==> src/rtl/fp_exception_pipe.sv <==
// fp_exception_pipe: two-stage floating-point multiplier exception resolution with valid/ready flow control.
module fp_exception_pipe #(
  parameter int EXP_W = 8,
  parameter int MAN_W = 7
) (
  input  logic                   clk,
  input  logic                   rst,
  input  logic                   in_valid,
  output logic                   in_ready,
  input  logic [EXP_W+1:0]       expt_pd,
  input  logic [MAN_W:0]         mantissa_pd,
  input  logic                   spd,
  input  logic [EXP_W-1:0]       expa,
  input  logic [EXP_W-1:0]       expb,
  input  logic [MAN_W-1:0]       manta,
  input  logic [MAN_W-1:0]       mantb,
  input  logic                   sa,
  input  logic                   sb,
  output logic                   out_valid,
  input  logic                   out_ready,
  output logic [EXP_W+MAN_W:0]   product,
  output logic [4:0]             flags,
  input  logic                   clr_flags,
  output logic [4:0]             sticky_flags
);
  logic v1, s1, sx, az, ai, an, bz, bi, bn;
  logic [EXP_W+1:0] e1;
  logic [MAN_W-1:0] m1;
  logic adv1, adv2, acc, xfer;
  logic inv, inf, zer, ovf, unf;
  logic [4:0] res_flags;
  logic [EXP_W+MAN_W:0] res;
  logic unused_hidden;
  assign unused_hidden = mantissa_pd[MAN_W];
  assign adv2 = !out_valid || out_ready;
  assign adv1 = v1 && adv2;
  assign in_ready = !v1 || adv1;
  assign acc = in_valid && in_ready;
  assign xfer = out_valid && out_ready;
  always_ff @(posedge clk or posedge rst) begin
    if (rst) begin
      v1 <= 1'b0;
      e1 <= '0;
      m1 <= '0;
      s1 <= 1'b0;
      sx <= 1'b0;
      {az, ai, an, bz, bi, bn} <= '0;
    end else begin
      v1 <= acc || (v1 && !adv1);
      if (acc) begin
        e1 <= expt_pd;
        m1 <= mantissa_pd[MAN_W-1:0];
        s1 <= spd;
        sx <= sa ^ sb;
        az <= expa == '0 && manta == '0;
        ai <= &expa && manta == '0;
        an <= &expa && |manta;
        bz <= expb == '0 && mantb == '0;
        bi <= &expb && mantb == '0;
        bn <= &expb && |mantb;
      end
    end
  end
  // priority chain: each class is masked by every earlier one, so at most one flag is set
  always_comb begin
    inv = an || bn || (ai && bz) || (bi && az);
    inf = !inv && (ai || bi);
    zer = !inv && !inf && (az || bz);
    ovf = !inv && !inf && !zer && !e1[EXP_W+1] && (e1[EXP_W] || &e1[EXP_W-1:0]);
    unf = !inv && !inf && !zer && !ovf && (e1[EXP_W+1] || e1 == '0);
    res_flags = {unf, ovf, zer, inf, inv};
    res = inv ? {1'b0, {EXP_W{1'b1}}, {{(MAN_W-1){1'b0}}, 1'b1}} :
          inf ? {sx, {EXP_W{1'b1}}, {MAN_W{1'b0}}} :
          zer ? {sx, {(EXP_W+MAN_W){1'b0}}} :
          ovf ? {s1, {EXP_W{1'b1}}, {MAN_W{1'b0}}} :
          unf ? {s1, {(EXP_W+MAN_W){1'b0}}} :
                {s1, e1[EXP_W-1:0], m1};
  end
  always_ff @(posedge clk or posedge rst) begin
    if (rst) begin
      out_valid <= 1'b0;
      product <= '0;
      flags <= '0;
    end else if (adv2) begin
      out_valid <= v1;
      if (v1) begin
        product <= res;
        flags <= res_flags;
      end
    end
  end
  // a clear coinciding with a transfer keeps only that transfer's flags
  always_ff @(posedge clk or posedge rst) begin
    if (rst) sticky_flags <= '0;
    else if (clr_flags) sticky_flags <= xfer ? flags : '0;
    else if (xfer) sticky_flags <= sticky_flags | flags;
  end
endmodule
==> config.mk <==
export PLATFORM = asap7
export DESIGN_NAME = fp_exception_pipe
export DESIGN_NICKNAME = d
export VERILOG_FILES = /design/src/rtl/fp_exception_pipe.sv
export SDC_FILE = /design/constraint.sdc
export NUM_CORES = 1
export LEC_CHECK = 0
export BUFFER_PORTS_ARGS = -buffer_cell BUFx2_ASAP7_75t_R
export CORE_MARGIN = 1.5
export CORE_UTILIZATION = 45
export CORNER = BC
export CTS_CLUSTER_SIZE = 30
export DETAILED_ROUTE_END_ITERATION = 12
export PLACE_DENSITY_LB_ADDON = 0.12
export SKIP_LAST_GASP = 1
export SYNTH_ARGS = -nofsm -noshare
export SYNTH_HDL_FRONTEND = slang
export SYNTH_SLANG_ARGS = --single-unit
==> constraint.sdc <==
# times in ps, capacitances in fF
create_clock -name clk -period 380 [get_ports clk]
set_input_delay 76 -clock clk [delete_from_list [all_inputs] [get_ports clk]]
set_output_delay 76 -clock clk [all_outputs]
set_load 1 [all_outputs]
# ---- After elaboration in Yosys (flattened, before gate mapping)
# Cells that the tools add are included.
dict set report totals {
  regBits 53
  input_bits 56
  out_inout_bits 28
  word_cells 75
}
dict set report op_classes {
  mux 8
  bitwise_logic 2
  n_reduce_logical 50
}
# cell count
set op_table {}
lappend op_table {{$mux W16} 3}
lappend op_table {{$mux W15} 2}
lappend op_table {{$reduce_and A8 Y1} 3}
lappend op_table {{$logic_and A1 B1 Y1} 20}
lappend op_table {{$logic_not A8 Y1} 2}
lappend op_table {{$mux W5} 3}
lappend op_table {{$logic_not A7 Y1} 2}
lappend op_table {{$reduce_or A7 Y1} 2}
lappend op_table {{$logic_not A10 Y1} 1}
lappend op_table {{$logic_or A1 B1 Y1} 10}
lappend op_table {{$logic_not A1 Y1} 8}
lappend op_table {{$or A5 B5 Y5} 1}
lappend op_table {{$reduce_and A2 Y1} 1}
lappend op_table {{$reduce_bool A2 Y1} 1}
lappend op_table {{$xor A1 B1 Y1} 1}

# ---- Depth between registers and ports, before layout
# Gate-level depths: netlist of the first run.
dict set report depth {
  ltp_word 20
  mapped_depth 7
}

# ---- Worst setup path after synthesis of the first run
# Ideal clock, no wire load.
dict set report synth_timing {
  path_type {input to output}
  from {input port out_ready}
  to {output port in_ready}
  arrival_time_ps 112.6
  t_required_ps 304.0
  slack_ps 191.4
  stages 2
  path_buffers 1
  cell_sequence {OR3x1 BUFx6f}
}
dict set report synth_via {
  elab_chain_len 3
}
# element line
set synth_rtl {}
lappend synth_rtl {{start: declaration} 20} ;# input logic out_ready,
lappend synth_rtl {{$logic_or A1 B1 Y1} 35} ;# assign adv2 = !out_valid || out_ready;
lappend synth_rtl {{$logic_and A1 B1 Y1} 36} ;# assign adv1 = v1 && adv2;
lappend synth_rtl {{$logic_or A1 B1 Y1} 37} ;# assign in_ready = !v1 || adv1;
lappend synth_rtl {{end: declaration} 9} ;# output logic in_ready,
# No other way between the ends.

# ---- Final worst setup path of the first run
dict set report layout_timing {
  from {register v1}
  to {output port in_ready}
}
dict set report layout_via {
  elab_chain_len 2
}
# element line
set layout_rtl {}
lappend layout_rtl {{start: declaration} 26} ;# logic v1, s1, sx, az, ai, an, bz, bi, bn;
lappend layout_rtl {{start signal: assignment} 49} ;# v1 <= acc || (v1 && !adv1);
lappend layout_rtl {{$logic_not A1 Y1 / $logic_and A1 B1 Y1 (equally long branches)} {37, 36}}
lappend layout_rtl {{$logic_or A1 B1 Y1 *} 37}
# Mark *: on every way between the ends. The rest lies on a longest branch, timed or not.

==> flow_summary_export.csv, run 1 <==
group,metric,value,unit
run_status,status,"complete, no violations",
global_route,grtUsageTotal,0.06208,
pwr,p_int,331.7,uW
worst_setup_path,worst-endpoint-arrival,175,ps
logic_synthesis,avgSynthCellArea,0.1515,sq um
drt,via_count,2805,
placement,hpwl,622.4,um
sta,whs,35.53,ps
pwr,switchingPower,157.7,uW
logic_synthesis,synthFlopType,"DFFASRHQNx1",
worst_setup_path,r2r_end,"bn$_DFFE_PP0P_",
cells_and_area,num-nets-final,442,
min_path,worstHoldEndpoint,"sticky_flags[2]$_DFFE_PP0P_",
floorplan,fp.dieArea,150.9,sq um
placement,place.gp.congestion,0.5217,
pwr,p_comb_frac,0.291,
drt,first_pass_iters,3,
logic_synthesis,async_reset_ff_frac,1.000,
clock_tree,cts_max_level,2,
cells_and_area,drive_above_1_share,0.3411,
worst_setup_path,end_kind,"output pin",
sta,timing.fmax,3.983,GHz
clock_tree,clk_pin_slew_worst_paths,33,ps
cells_and_area,fillers,479,
global_route,grt_max_degree,42,
sta,setup_viol,0,
clock_tree,cts_num_sinks,53,
sta,fin_crit_sh,0.6606,
pwr,total_power,489.4,uW
sta,worstMarginPinSlew,145.0,ps
clock_tree,ctsRootBufferMaster,"BUFx2",
logic_synthesis,synth_seq_cells,53,
sta,slew_headroom,0.5467,
logic_synthesis,synth_common_cells,"53 x DFFASRHQNx1, 38 x INVx1, 32 x NAND2x1, 22 x OA21x2, 17 x AO21x1",
sta,fin_setup_tns,0,ps
worst_setup_path,start_kind,"register",
drt,drt-initial-drc-count,79,
drt,drtAntennaViolNets,0,
floorplan,start_util,0.4714,
pwr,powerDensity,10050,nW/um^2
logic_synthesis,seq_area_frac_synth,0.5180,
logic_synthesis,synth_top_area_frac,0.5180,
drt,drt_wl_total,774,um
worst_setup_path,rr_startpoint,"v1$_DFF_PP0_",
sta,grt_setup_unrepaired,"false",
floorplan,coreArea,82.27,sq um
clock_tree,insertion_delay,42,ps
sta,finalHoldViolCount,0,
clock_tree,cts_buffers,5,
logic_synthesis,ys_types,31,
min_path,hold_path_class,"reg -> reg",
pwr,seq_power_share,0.461,
sta,fin_skew,4.152,ps
global_route,grt_pass1_vias,2682,
pwr,pwr-share-clk,0.248,
logic_synthesis,syn_area,38.78,sq um
sta,slew_viol_final,0,
worst_setup_path,rr_worst_depth,3,
floorplan,io_pins,84,
worst_setup_path,r2r_slack,153,ps
clock_tree,tritoncts,"built",
worst_setup_path,cp_max_fo,9,
floorplan,die-height,12.28,um
logic_synthesis,yosys_warnings,1,
min_path,hold_path.startpoint,"flags[2]$_DFFE_PP0P_",
floorplan,rows,33,
min_path,min_delay_path_depth,1,
worst_setup_path,max_stage_delay,66,ps
cells_and_area,antenna_cells,0,
pwr,p_leak,0.02171,uW
flow_run,maxCapViolCount,0,
worst_setup_path,path_cells,"OR3x1 > BUFx2",
floorplan,die_x,12.28,um
pwr,switching_share,0.3221,
drt,wire_per_inst,1.709,um
clock_tree,clock_path_buffers,2,
cells_and_area,post-route-util,0.5919,
logic_synthesis,syn_inst,256,
global_route,overflow,0,
global_route,grt_first_pass_wirelength,1244,um
clock_tree,cts_setup_buffers,0,
cells_and_area,syn_to_final_growth,25.56,%
drt,drc,0,
pwr,ir_drop,2031,uV
clock_tree,ctsResizeCount,0,
sta,min_period,251.0,ps
drt,routed_via_density,6.192,
placement,port_buffers,82,
worst_setup_path,cpMaxStageDelayCell,"DFFASRHQNx1",
clock_tree,hold_buffers,0,
worst_setup_path,crit_required,304,ps
logic_synthesis,yosys.area.top_type,"DFFASRHQNx1",
logic_synthesis,yosysMostFrequentCell,"DFFASRHQNx1",
worst_setup_path,worstSetupPathType,"reg -> out",
logic_synthesis,synthTopCellsByArea,"DFFASRHQNx1 52%, NAND2x1 7.2%, OA21x2 5.8%",
==> power by group through the flow <==
stage / Combinational (uW) / Sequential (uW) / Clock [uW]
floorplan: 107 / 228 / 0
global placement: 142 / 230 / 0
detailed placement: 144 / 231 / 0
CTS: 144 / 225 / 123
global route: 151 / 227 / 129
finish: 143 / 225 / 121
==> cells by family (layout without fill, tap and decap cells) <==
kind of cell    after synthesis  after routing  share of synthesized area
simple gates                 78             78                     0.1880
compound gates               73             73                     0.2135
flops                        53             53                     0.5180
buf+inv                      50            129                    0.07519
other cells                   1             53                   0.001128
xor+xnor                      1              1                   0.004135
==> flip-flops by register name, summed over array words and instances, names as in the netlist <==
| register | cells |
|---|---|
| bn | 1 |
| bi | 1 |
| an | 1 |
| m1 | 7 |
| product | 16 |
| v1 | 1 |
| sx | 1 |
| az | 1 |
| flags | 5 |
| out_valid | 1 |
| e1 | 10 |
| sticky_flags | 5 |
| s1 | 1 |
| ai | 1 |
| bz | 1 |
==> final cells by class <==
cell class                      instances  area [sq um]  share of cell area
Tie cell                               53         2.318             0.04760
Timing Repair Buffer                   83         6.065              0.1246
Inverter                               38         1.662             0.03413
Multi-Input combinational cell        152         15.73              0.3231
Tap cell                               66         1.925             0.03952
Sequential cell                        53         20.09              0.4126
Clock buffer                            8        0.9040             0.01856
==> critical path: cells and delay by family (launching register included) <==
family,cells,cell delay [ps]
flops,1,66
buf+inv,1,22
simple gates,1,43
==> routing by layer <==
metal  wire length (um)  global-route usage  up-vias
M7                    0                   0        -
M6                    0                   0        0
M5                   32             0.02342        0
M4                  105             0.03942       25
M3                  324              0.1088      157
M2                  312              0.1368     1526
M1                    -                   -     1097
==> worst max-delay path by stage <==
stage,slack [ps],depth (start not counted),endpoint,startpoint
CTS,128,2,in_ready,v1$_DFF_PP0_
detailed placement,133,5,bz$_DFFE_PP0P_,out_ready
floorplan,191,2,in_ready,out_ready
finish,129,2,in_ready,v1$_DFF_PP0_
global placement,135,5,bz$_DFFE_PP0P_,out_ready
global route,121,2,in_ready,v1$_DFF_PP0_
==> cells in the final DEF (no fill, tap or decap), drive strengths merged <==
| master | netlist | final |
|---|---|---|
| BUF | 12 | 91 |
| DFFASRHQN | 53 | 53 |
| TIEHI | 1 | 53 |
| INV | 38 | 38 |
| NAND2 | 33 | 33 |
| OA21 | 22 | 22 |
| AO21 | 17 | 17 |
| OR4 | 13 | 13 |
| OAI22 | 11 | 11 |
| AND3 | 8 | 8 |
| AO32 | 8 | 8 |
| OR3 | 7 | 7 |
| AND4 | 7 | 7 |
| AND2 | 5 | 5 |
| OAI21 | 4 | 4 |
| OA211 | 4 | 4 |
| AO22 | 4 | 4 |
| OR5 | 2 | 2 |
| OR2 | 1 | 1 |
| AND5 | 1 | 1 |
| AOI22 | 1 | 1 |
| NOR2 | 1 | 1 |
| XOR2 | 1 | 1 |
| AO31 | 1 | 1 |
| AOI21 | 1 | 1 |
==> stage by stage <==
step                      std cells  instance area, sq um  setup WS [ps]
after floorplan                 308                 41.06          191.4
final                           453                 48.70          129.0
after CTS                       453                 48.70          128.4
after global placement          445                 47.79          134.7
after global routing            453                 48.70          121.5
after detailed placement        445                 47.79          133.3
Power figures use the tool's default switching activity.
==> run 2: changes to the inputs <==
==> constraint.sdc (replaced) <==
# times in ps, capacitances in fF
create_clock -name clk -period 240 [get_ports clk]
set_input_delay 48 -clock clk [delete_from_list [all_inputs] [get_ports clk]]
set_output_delay 48 -clock clk [all_outputs]
set_load 1 [all_outputs]
==> run 2 against run 1 <==
Register-to-register slack lost 110 ps. Utilization up 0.32 points. Cell count increased by 0.88%. Largest cell class unchanged. Largest power group unchanged.
==> flow_summary_export.csv, run 2 (synthesis results as in run 1) <==
group,metric,value,unit
min_path,hold_path_class,"in -> reg",
worst_setup_path,crit_required,192,ps
global_route,grt_first_pass_wirelength,1243,um
cells_and_area,drive_above_1_share,0.3478,
worst_setup_path,end_kind,"output pin",
clock_tree,cts_setup_buffers,0,
run_status,status,"complete, no violations",
pwr,total_power,744.9,uW
sta,fin_crit_sh,0.8669,
sta,timing.fmax,4.806,GHz
sta,worstMarginPinSlew,122.4,ps
floorplan,rows,33,
cells_and_area,antenna_cells,0,
sta,fin_skew,5.808,ps
cells_and_area,largest_registers,"product (16), e1 (10), m1 (7)",
drt,drt_wl_total,771,um
drt,via_count,2763,
pwr,ir_drop,4435,uV
flow_run,maxCapViolCount,0,
sta,min_period,208.1,ps
worst_setup_path,cp_max_fo,6,
floorplan,coreArea,82.27,sq um
global_route,overflow,0,
worst_setup_path,endpoint,"in_ready",
floorplan,io_pins,84,
cells_and_area,syn_to_final_growth,26.24,%
clock_tree,cts_buffers,5,
cells_and_area,largest_reg_flops,16,
global_route,grtUsageTotal,0.06262,
floorplan,start_util,0.4714,
drt,drtAntennaViolNets,0,
clock_tree,tritoncts,"built",
worst_setup_path,cp-startpoint,"out_valid$_DFFE_PP0P_",
worst_setup_path,rr_startpoint,"out_valid$_DFFE_PP0P_",
pwr,powerDensity,15220,nW/um^2
global_route,grt_max_degree,54,
worst_setup_path,r2r_slack,46,ps
placement,port_buffers,82,
pwr,p_leak,0.02191,uW
clock_tree,ctsRootBufferMaster,"BUFx2",
sta,whs,12.93,ps
worst_setup_path,worstSetupPathType,"reg -> out",
worst_setup_path,worst-endpoint-arrival,160,ps
drt,wire_per_inst,1.687,um
sta,slew_headroom,0.6174,
worst_setup_path,r2r_end,"product[11]$_DFFE_PP0P_",
global_route,grt_pass1_vias,2630,
cells_and_area,largest_register,"product",
cells_and_area,layout_common_cells,"87 x BUFx2, 53 x DFFASRHQNx1, 53 x TIEHIx1",
drt,drc,0,
sta,finalHoldViolCount,0,
sta,grt_setup_unrepaired,"false",
clock_tree,cts_num_sinks,53,
drt,first_pass_iters,3,
sta,setup_viol,0,
cells_and_area,num-nets-final,446,
clock_tree,cts_max_level,2,
floorplan,fp.dieArea,150.9,sq um
placement,dpl-instance-area,48.26,sq um
cells_and_area,final_common_cell,"BUFx2",
clock_tree,ctsResizeCount,0,
clock_tree,clk_pin_slew_worst_paths,34,ps
worst_setup_path,start_kind,"register",
drt,drt-initial-drc-count,59,
cells_and_area,post-route-util,0.5951,
cells_and_area,final_cell_area,48.96,sq um
drt,routed_via_density,6.046,
floorplan,die-height,12.28,um
clock_tree,insertion_delay,44,ps
worst_setup_path,rr_worst_depth,4,
floorplan,die_x,12.28,um
sta,slew_viol_final,0,
placement,place.gp.congestion,0.5203,
clock_tree,hold_buffers,0,
clock_tree,clock_path_buffers,2,
sta,fin_setup_tns,0,ps
placement,hpwl,624.7,um
==> run 2: cell count changes in the layout (fill, tap and decap cells not counted), sizes merged <==
cell  previous run  this run
INV             38        40
BUF             91        93
==> run 2: layout make-up <==
| class | count | area (sq um) |
|---|---|---|
| sequential | 53 | 20.09 |
| fill | 472 | 33.32 |
| timing repair buffer | 87 | 6.532 |
| clock inverter | 2 | 0.1604 |
| inverter | 38 | 1.662 |
| multi-input combinational | 152 | 15.73 |
| tie | 53 | 2.318 |
| tap | 66 | 1.925 |
| clock buffer | 6 | 0.5395 |
==> run 2: where the power goes <==
| part | internal [uW] | switching [uW] | total [uW] |
|---|---|---|---|
| Clock | 52.9 | 106 | 159 |
| Combinational | 117 | 114 | 231 |
| Sequential | 321 | 34.8 | 356 |
==> run 2: worst min-delay path by stage <==
| stage | cells after the start | slack (ps) | start | end |
|---|---|---|---|---|
| 6_report | 2 | 13 | clr_flags | sticky_flags[2]$_DFFE_PP0P_ |
| 5_1_grt | 2 | 10 | clr_flags | sticky_flags[3]$_DFFE_PP0P_ |
| 4_1_cts | 2 | 12 | clr_flags | sticky_flags[3]$_DFFE_PP0P_ |
| 3_5_place_dp | 1 | 38 | flags[4]$_DFFE_PP0P_ | sticky_flags[4]$_DFFE_PP0P_ |
| 3_3_place_gp | 1 | 38 | flags[2]$_DFFE_PP0P_ | sticky_flags[2]$_DFFE_PP0P_ |
| 2_1_floorplan | 1 | 37 | product[0]$_DFFE_PP0P_ | product[0]$_DFFE_PP0P_ |
==> run 2: critical path, stage by stage (launching register included) <==
cell         delay, ps
DFFASRHQNx1         56
OR3x1               39
BUFx2               22
==> run 2: through the flow <==
step	cells	worst slack, ps
after global placement	449	40.52
after detailed placement	449	39.21
after CTS	457	30.57
final	457	31.95
after floorplan	308	77.08
after global routing	457	24.48
==> run 2: routing by layer <==
layer | GRT usage | up-vias | share of wire | wire length, um
M2 | 0.1342 | 1469 | 0.38 | 295
M5 | 0.02124 | 0 | 0.039 | 30
M7 | 0 | - | 0 | 0
M4 | 0.04048 | 27 | 0.14 | 109
M1 | - | 1105 | - | -
M6 | 0 | 0 | 0 | 0
M3 | 0.1141 | 162 | 0.44 | 336
